`config.mk`:
```
export PLATFORM = ihp-sg13g2
export DESIGN_NAME = thor2022_insn_queue
export DESIGN_NICKNAME = d
export VERILOG_FILES = /design/src/rtl/thor2022_insn_queue.sv
export SDC_FILE = /design/constraint.sdc
export NUM_CORES = 1
export LEC_CHECK = 0
export ABC_CLOCK_PERIOD_IN_PS = 1500
export BUFFER_PORTS_ARGS = -buffer_cell sg13g2_buf_4
export CAP_MARGIN = 25
export CORE_MARGIN = 22
export CORE_UTILIZATION = 40
export DETAILED_ROUTE_END_ITERATION = 6
export GPL_TIMING_DRIVEN = 0
export PLACE_DENSITY = 0.64
export SLEW_MARGIN = 20
export SYNTH_ARGS = -nofsm -noshare
export SYNTH_HDL_FRONTEND = slang
export SYNTH_SLANG_ARGS = --single-unit
```
`constraint.sdc`:
```
create_clock -name clk_i -period 1.5 [get_ports clk_i]
set_input_delay 0.075 -clock clk_i [delete_from_list [all_inputs] [get_ports clk_i]]
set_output_delay 0.075 -clock clk_i [all_outputs]
set_load 0.02 [all_outputs]
```
`src/rtl/thor2022_insn_queue.sv`:
```
// Fetch-to-decode instruction queue: DEP-entry circular buffer of {valid, insn, pc}; flush empties it in one cycle.
// Latency 1 cycle push-to-dv_o; `define THOR2022_IQ_BYPASS_EN adds a 0-cycle fetch-to-decode pass-through when empty.
// Backpressure: frdy_o = !full_o from registered count only; a pop while full is accepted and frdy_o rises next cycle.
module thor2022_insn_queue #(
  parameter int DEP = 8,
  parameter int IW  = 40,
  parameter int PCW = 32,
  localparam int CW = $clog2(DEP) + 1
) (
  input  logic           clk_i,
  input  logic           rst_i,
  input  logic           flush_i,
  input  logic           fv_i,
  input  logic [IW-1:0]  finsn_i,
  input  logic [PCW-1:0] fpc_i,
  output logic           frdy_o,
  output logic           dv_o,
  output logic [IW-1:0]  dinsn_o,
  output logic [PCW-1:0] dpc_o,
  input  logic           dack_i,
  output logic [CW-1:0]  cnt_o,
  output logic           empty_o,
  output logic           full_o
);

  localparam int AW = $clog2(DEP);

  typedef struct packed {
    logic           vld;
    logic [IW-1:0]  insn;
    logic [PCW-1:0] pc;
  } entry_t;

  entry_t         mem [DEP];
  logic [AW-1:0]  rd_ptr, wr_ptr;
  logic [CW-1:0]  cnt;
  entry_t         head;
  logic           byp_take;
  logic           push, pop;

  assign head    = mem[rd_ptr];
  assign cnt_o   = cnt;
  assign empty_o = (cnt == '0);
  assign full_o  = (cnt == CW'(DEP));
  assign frdy_o  = !full_o;

  always_comb begin
    dv_o     = head.vld;
    dinsn_o  = head.insn;
    dpc_o    = head.pc;
    byp_take = 1'b0;
`ifdef THOR2022_IQ_BYPASS_EN
    // Empty queue: present the fetched instruction directly; consumed in-cycle means it is never stored.
    if (empty_o && fv_i && !flush_i) begin
      dv_o     = 1'b1;
      dinsn_o  = finsn_i;
      dpc_o    = fpc_i;
      byp_take = dack_i;
    end
`endif
  end

  // Pop only acts on a stored entry; a bypassed instruction never touches the pointers.
  assign push = fv_i && frdy_o && !byp_take;
  assign pop  = dack_i && head.vld;

  always_ff @(posedge clk_i) begin
    if (rst_i) begin
      for (int i = 0; i < DEP; i++) mem[i] <= '0;
      rd_ptr <= '0;
      wr_ptr <= '0;
      cnt    <= '0;
    end else if (flush_i) begin
      for (int i = 0; i < DEP; i++) mem[i].vld <= 1'b0;
      rd_ptr <= '0;
      wr_ptr <= '0;
      cnt    <= '0;
    end else begin
      if (push) begin
        mem[wr_ptr] <= '{vld: 1'b1, insn: finsn_i, pc: fpc_i};
        wr_ptr      <= wr_ptr + 1'b1;
      end
      if (pop) begin
        mem[rd_ptr].vld <= 1'b0;
        rd_ptr          <= rd_ptr + 1'b1;
      end
      case ({push, pop})
        2'b10:   cnt <= cnt + 1'b1;
        2'b01:   cnt <= cnt - 1'b1;
        default: cnt <= cnt;
      endcase
    end
  end

endmodule

```
==> results.ini, run 1 <==
[finish]
n_fill_cell=7427
diodes=0
layout_common_cells=tiehi (597), dfrbpq_1 (591), o21ai_1 (585)
synthToLayoutAreaGrowth_pct=32.39
layout_commonest_cell=tiehi
nets=4232
drive_above_1_share_pct=14.93
fin_cells=4159

[timing]
rsz0062_at_grt=yes
fin_setup_tns_ns=-0.8150
fmax_ghz=0.6397
finClkSkew_ns=0.007406
final_max_slew_viol_count=0
relSlewSlack_pct=83.80
hold_violations=0
period_minus_slack_ns=1.563
drv_fanout=1
fin_ws_ns=-0.06313
worst_pin_slew_ns=0.4063
fin_crit_sh_pct=104.2
setup_viol=33

[routing]
wl_mm=144.5
drtAntennaViolNets=0
viasPerCell=5.859
vias=24370
dr.pass1.iters=5
drc=0
wire_per_inst_um=34.75
first_iter_violations=1294

[die]
die_y_um=421.7
pin_count=157
die_x_um=421.7
num_rows=99
n_tap_cell=0
dieArea_um2=177800
core_um2=141200
start_util_pct=40.41

[status]
outcome=complete, but fails checks
violations=max-fanout violations, negative setup slack

[synthesis]
synth_largest_area_cell=dfrbpq_1
yosysWarningCount=1
ys.flop_type=dfrbpq_1
synth_area_leaders=dfrbpq_1 (51%), mux4_1 (9.6%), o21ai_1 (9.3%)
synth.distinct_cells=36
syn_area_per_cell_um2=19.16
synth.cell_area_um2=57060
ys_seq_area_share_pct=51.26
ys_ff_latch=597
synth_top_area_share_pct=51.26
postSynthCellCount=2978

[clocking]
cts_made_buffers=92
clockBufferDepth=3
cts.clk_slew.worst_paths_ns=0.03
cts-root-buf=buf_16
cts.sinks=597
clk_latency_ns=0.34
cts_tree=done
htree_num_levels=4

[pwr]
peakVddDrop_mv=8.920
power_frac_comb_pct=5.0
clkPwrFrac_pct=37.9
seq_power_share_pct=57.1
internal-power_mw=32.12
power_switching_mw=6.040
power_density_nw_per_um2=505.2
power.total_mw=38.16
power.leakage_nw=4788
sw_frac_of_total_pct=15.83

[grt]
grt_pass1_vias=25350
antenna_found_initial=0
grt_pass1_wl_mm=207.2
grt_max_degree=17
grt-ovfl-total=0
grtUsageTotal_pct=10.37

[placed_design]
placed_cells=3890
place.gp.congestion=0.4809
dp_hpwl_mm=106.0
port_buffers=82

[worst_setup_path]
crit_arrival_ns=1.49
critical_path_class=reg2out
crit_required_ns=1.42
end_kind=output port
start_kind=register
path_max_fanout=8

[hold_path]
holdCritPathClass=in2reg

[run]
maxCapViolations=0

## logic make-up (layout without fill, tap and decap cells)
logic type,count (synthesis),count (layout),synth area share (%)
and+or+nand+nor,1218,1218,17.61
AOI/OAI and AO/OA,602,602,9.610
DFF,597,597,51.26
buffers and inverters,335,920,9.356
muxes,219,219,12.00
xor gates and xnor gates,6,6,0.1526
other,1,597,0.01272
## routing by layer
layer	track usage (%)	vias up	share of wire (%)	wire length, um
Metal3	17.30	496	45	65130
Metal2	24.66	11470	52	74870
Metal1	-	12390	-	-
Metal5	0	-	0.060	86
Metal4	0.2283	8	3.1	4425
## cell type report
class	count	area (um^2)	share of cell area, %
multi-input cells	2045	22520	29.82
plain buffers	315	5775	7.646
tie cells	597	4333	5.736
clock buffers	98	4424	5.856
inverters	9	56.25	0.07446
flip-flops and latches	597	29260	38.73
repair buffers	498	9166	12.14
## power groups by stage
stage | Sequential [mW] | Combinational (mW) | Clock (mW)
after floorplan | 22.0 | 1.05 | 0
after global placement | 22.0 | 1.53 | 0
after detailed placement | 22.0 | 1.61 | 0
after CTS | 21.8 | 1.84 | 14.5
after global routing | 21.8 | 2.04 | 15.1
final | 21.8 | 1.89 | 14.5
## Yosys cell counts, types with 2 or more instances
cell,instances
dfrbpq_1,597
a221oi_1,2
nand2b_1,579
nand3_1,4
nand2_2,2
nand2_1,582
a21oi_1,12
or3_1,2
buf_8,12
buf_4,65
buf_16,58
nor3_1,4
mux2_1,75
and3_1,2
xor2_1,2
nor2b_1,2
o21ai_1,585
nand3b_1,2
nand4_1,5
inv_1,8
buf_2,22
nor3_2,3
nor2_2,7
nand2b_2,2
buf_1,169
or2_1,2
xnor2_1,4
mux4_1,144
nor2_1,18
## flip-flops by register name, indices dropped and copies added (netlist names), named ones only
name,flops
cnt_o,4
mem,584
rd_ptr,3
wr_ptr,3
## per-stage QoR
step	hold WS [ns]	utilization, %	worst slack (ns)	instance area (um^2)
floorplan	0.2491	-	0.1909	61380
global placement	0.2868	44.32	-0.3066	62570
detailed placement	0.2908	45.52	-1.631	64270
CTS	0.02402	52.29	-0.1650	73830
global route	0.02746	53.50	-0.2312	75540
finish	0.08690	53.50	-0.06313	75540
## critical path, cell delays in order, from the launching register on
cell	delay [ns]
dfrbpq_2	0.20
buf_16	0.08
buf_16	0.07
buf_16	0.08
buf_8	0.08
buf_16	0.07
buf_16	0.08
mux4_1	0.23
mux2_1	0.15
buf_8	0.09
## worst paths after layout
| check | from | to | cells past startpoint | slack, ns |
|---|---|---|---|---|
| worst max-delay path | register | dinsn_o[35] | 9 | -0.06 |
| worst min-delay path | dack_i | cnt_o[0] | 4 | 0.09 |
| worst max register to register | register | cnt_o[3] | 10 | 0.01 |
| worst min register to register | mem[7][5] | mem[7][5] | 2 | 0.30 |
## timing repair
item / in CTS / in global routing
pin swaps: 85 / 73
gates cloned: 0 / 0
hold buffers: 74 / 0
setup buffers: 49 / 65
resized for setup: 498 / 152
setup endpoints to repair: 652 / 630
endpoints found under the hold margin: 546 / 0
Power figures use the tool's default switching activity.
==> run 2: changes to the inputs <==
--- a/config.mk
+++ b/config.mk
@@ -10,6 +10,7 @@
 export CAP_MARGIN = 25
 export CORE_MARGIN = 22
 export CORE_UTILIZATION = 40
+export CTS_BUF_LIST = sg13g2_buf_8
 export DETAILED_ROUTE_END_ITERATION = 6
 export GPL_TIMING_DRIVEN = 0
 export PLACE_DENSITY = 0.64
==> run 2 against run 1 <==
Net effect:
- the flow still finishes with violations (max-fanout violations, negative setup slack)
- sequential power is essentially flat
- power shrank 15%
- first-iteration DRC count up 0.62%
- clock power is 38% lower
==> results.ini, run 2 (synthesis gave the netlist of run 1 again) <==
[timing]
setup_viol=68
finClkSkew_ns=0.01495
fin_crit_sh_pct=108.1
fin_ws_ns=-0.1222
final_max_slew_viol_count=0
rsz0062_at_grt=yes
hold_violations=0
relSlewSlack_pct=84.12
holdWs_ns=0.1160
drv_fanout=1
fmax_ghz=0.6164
period_minus_slack_ns=1.622
worst_pin_slew_ns=0.3982
fin_setup_tns_ns=-3.786

[routing]
dr.pass1.iters=5
first_iter_violations=1302
wl_mm=142.9
drc=0
viasPerCell=5.872
vias=24340
dr_wl_metal4_mm=3.692
wire_per_inst_um=34.49
wl_metal2_mm=73.99
metal3_length_mm=65.20
drtAntennaViolNets=0

[die]
core_um2=141200
n_tap_cell=0
num_rows=99
die_y_um=421.7
die_x_um=421.7
start_util_pct=40.41
dieArea_um2=177800
pin_count=157

[placed_design]
port_buffers=82
placed_cells=3890
dpl_worst_slack_ns=-1.631
dp_hpwl_mm=106.0
place.gp.congestion=0.4809
placed_area_um2=64270

[finish]
largest_reg_flops=584
finish.instance_area_um2=72860
synthToLayoutAreaGrowth_pct=27.70
drive_above_1_share_pct=14.62
nets=4216
diodes=0
utilization_pct=51.61
regMostFlops=mem
fin_cells=4144
n_fill_cell=7670
layout_commonest_cell=tiehi
layout_common_cells=tiehi (597), dfrbpq_1 (591), o21ai_1 (585)

[clocking]
cts.sinks=597
cts_tree=done
cts-root-buf=buf_8
clockBufferDepth=3
cts.clk_slew.worst_paths_ns=0.03
clk_latency_ns=0.39
htree_num_levels=4
cts_made_buffers=92

[grt]
grt_pass1_wl_mm=205.7
grt_pass1_vias=25300
antenna_found_initial=0
grt-ovfl-total=0
grt_max_degree=17
grtUsageTotal_pct=10.30

[pwr]
power_density_nw_per_um2=447.4
power.leakage_nw=4868
power.total_mw=32.60
peakVddDrop_mv=17.43

[status]
violations=max-fanout violations, negative setup slack
outcome=complete, but fails checks

[hold_path]
hold_path_end=mem[2][72]
holdPathStages=6
holdCritPathClass=in2reg
hp-start=rst_i

[worst_setup_path]
crit_required_ns=1.42
path_max_fanout=8
critical_path_class=reg2out
start_kind=register
reg2reg_to=cnt_o[3]
r2r_setup_slack_ns=0.01
end_kind=output port
crit_arrival_ns=1.55
reg2reg_depth=10

[run]
maxCapViolations=0

-- run 2: how the worst max path moves through the flow --
stage | start | end | depth (start not counted)
final | register | dinsn_o[39] | 7
after global routing | register | dpc_o[31] | 8
after CTS | register | dinsn_o[1] | 8
after detailed placement | rst_i | mem[0][28] | 14
after global placement | register | dinsn_o[11] | 6
after floorplan | cnt_o[0] | mem[0][11] | 11
-- run 2: critical path: stages (launching register included) --
cell and delay, ns:
dfrbpq_2 0.21, buf_16 0.08, buf_16 0.09, buf_4 0.13
buf_8 0.12, mux4_1 0.25, mux2_2 0.17, buf_4 0.10
-- run 2: power breakdown --
group	total [mW]	switching [mW]	internal (mW)
clock network	8.97	4.21	4.76
registers	21.7	0.0492	21.7
logic	1.88	0.958	0.923
-- run 2: per-layer routing --
layer   part of all wire, %  up-vias  global-route usage [%]
Metal1                    -    12360                       -
Metal2                   52    11450                   24.50
Metal3                   46      518                   17.20
Metal4                  2.6        7                  0.1860
Metal5                0.028        -                       0
-- run 2: timing repair --
| action | in CTS | in global routing |
|---|---|---|
| hold buffers | 76 | 0 |
| resized for setup | 498 | 135 |
| pin swaps | 77 | 69 |
| setup endpoints to repair | 652 | 619 |
| hold endpoints to repair | 581 | 0 |
| setup buffers | 46 | 47 |
-- run 2: cell type report --
type / instances / area (um^2) / area share [%]
Clock inverter: 2 / 12.70 / 0.01743
Inverter: 9 / 56.25 / 0.07720
Clock buffer: 97 / 2288 / 3.140
Timing Repair Buffer: 484 / 8774 / 12.04
Tie cell: 597 / 4333 / 5.947
Multi-Input combinational cell: 2045 / 22520 / 30.91
Sequential cell: 597 / 29260 / 40.15
Buffer: 313 / 5623 / 7.717
==> run 3: changes to the inputs <==
--- a/config.mk
+++ b/config.mk
@@ -14,6 +14,7 @@
 export DETAILED_ROUTE_END_ITERATION = 6
 export GPL_TIMING_DRIVEN = 0
 export PLACE_DENSITY = 0.64
+export SKIP_CTS_REPAIR_TIMING = 1
 export SLEW_MARGIN = 20
 export SYNTH_ARGS = -nofsm -noshare
 export SYNTH_HDL_FRONTEND = slang
==> run 3 against run 2 <==
Net effect:
- the run still ends with max-fanout violations, negative setup slack unresolved
- clock power hardly changed
- die area is the same
- first-iteration DRC count up 1.0%
- clock skew down 0.0033 ns
- routed wire length is 0.81% lower
- register-to-register slack lost 0.15 ns
- highest routed layer unchanged
==> results.ini, run 3 (synthesis gave the netlist of run 1 again) <==
[finish]
layout_common_cells=tiehi (597), dfrbpq_1 (593), o21ai_1 (585)
nets=4181
finish.instance_area_um2=70730
drive_above_1_share_pct=13.04
diodes=0
largest_reg_flops=584
synthToLayoutAreaGrowth_pct=23.97
layout_commonest_cell=tiehi
utilization_pct=50.10
regMostFlops=mem

[worst_setup_path]
start_kind=register
critical_path_class=reg2reg
crit_arrival_ns=1.90
path_max_fanout=5
crit_required_ns=1.76
end_kind=register
r2r_setup_slack_ns=-0.14

[placed_design]
placed_area_um2=64270
port_buffers=82
dpl_worst_slack_ns=-1.631
dp_hpwl_mm=106.0
place.gp.congestion=0.4809

[die]
core_um2=141200
n_tap_cell=0
start_util_pct=40.41
die_y_um=421.7
die_x_um=421.7
dieArea_um2=177800
pin_count=157
num_rows=99

[grt]
antenna_found_initial=0
grt_max_degree=17
grt-ovfl-total=0
grt_pass1_wl_mm=201.2
grtUsageTotal_pct=10.09
grt_pass1_vias=24670

[hold_path]
holdCritPathClass=in2reg

[routing]
wire_per_inst_um=34.50
dr.pass1.iters=5
drtAntennaViolNets=0
first_iter_violations=1315
drc=0
vias=24150
viasPerCell=5.877
wl_mm=141.8

[timing]
setup_viol=527
fin_ws_ns=-0.1383
fin_setup_tns_ns=-30.14
final_max_slew_viol_count=0
finClkSkew_ns=0.01163
period_minus_slack_ns=1.638
hold_violations=0
drv_fanout=1
worst_pin_slew_ns=0.5398
relSlewSlack_pct=78.47
fmax_ghz=0.6104
rsz0062_at_grt=yes
fin_crit_sh_pct=109.2

[pwr]
peakVddDrop_mv=14.35
power_switching_mw=5.200
clkPwrFrac_pct=27.6
power_density_nw_per_um2=460.0
seq_power_share_pct=66.8
power.leakage_nw=4918
internal-power_mw=27.34
power_frac_comb_pct=5.6
sw_frac_of_total_pct=15.98

[status]
outcome=complete, but fails checks
violations=max-fanout violations, negative setup slack

[clocking]
clockBufferDepth=3
cts_tree=done
clk_latency_ns=0.39
cts_made_buffers=92
cts-root-buf=buf_8
cts.sinks=597
htree_num_levels=4
cts.clk_slew.worst_paths_ns=0.03

[run]
maxCapViolations=0

==> run 3: cell count changes in the layout (fill, tap and decap cells not counted), sizes merged <==
cell,before,now
dlygate4sd3,76,75
buf,818,784
==> run 3: final timing paths <==
kind                                 from        end  depth (start not counted)
worst max-delay path             cnt_o[1]   cnt_o[3]                         16
worst min-delay path              flush_i   cnt_o[3]                          5
worst max register to register   cnt_o[1]   cnt_o[3]                         16
worst min register to register  mem[7][5]  mem[7][5]                          2
==> run 3: stage by stage <==
step / cells / hold WS (ns) / total power [mW]
2_1_floorplan: 3574 / 0.2491 / 23.00
3_3_place_gp: 3656 / 0.2868 / 23.50
3_5_place_dp: 3890 / 0.2908 / 23.58
4_1_cts: 3989 / -0.1158 / 32.32
5_1_grt: 4109 / -0.005023 / 33.29
6_report: 4109 / 0.04373 / 32.54
==> run 3: per-layer routing <==
| layer | GRT usage (%) | wire (um) |
|---|---|---|
| Metal5 | 0 | 55 |
| Metal4 | 0.3178 | 4100 |
| Metal3 | 16.92 | 64890 |
| Metal2 | 23.78 | 72720 |
==> run 3: final cells by class <==
| type | instances | area (um^2) |
|---|---|---|
| tie cells | 597 | 4333 |
| clock buffers | 97 | 2288 |
| inverters | 9 | 54.43 |
| clock inverters | 2 | 12.70 |
| multi-input cells | 2045 | 22490 |
| plain buffers | 322 | 5685 |
| flip-flops and latches | 597 | 29250 |
| fillers | 7839 | 70450 |
| repair buffers | 440 | 6619 |
==> run 3: critical path: stages (launching register included) <==
cell and delay, ns:
dfrbpq_2 0.21, nor3_2 0.17, buf_1 0.11, buf_1 0.07, buf_1 0.07, buf_1 0.07, buf_1 0.07, buf_1 0.07
buf_1 0.07, buf_1 0.07, buf_1 0.07, buf_1 0.07, buf_1 0.07, buf_1 0.07, and4_1 0.16, nor3_2 0.04
nor2b_1 0.07
==> run 3: power groups by stage <==
stage | clock [mW] | sequential [mW] | combinational [mW]
after detailed placement | 0 | 22.0 | 1.61
after floorplan | 0 | 22.0 | 1.05
after global placement | 0 | 22.0 | 1.53
after global routing | 9.58 | 21.7 | 1.98
after CTS | 8.97 | 21.7 | 1.62
final | 8.97 | 21.7 | 1.83
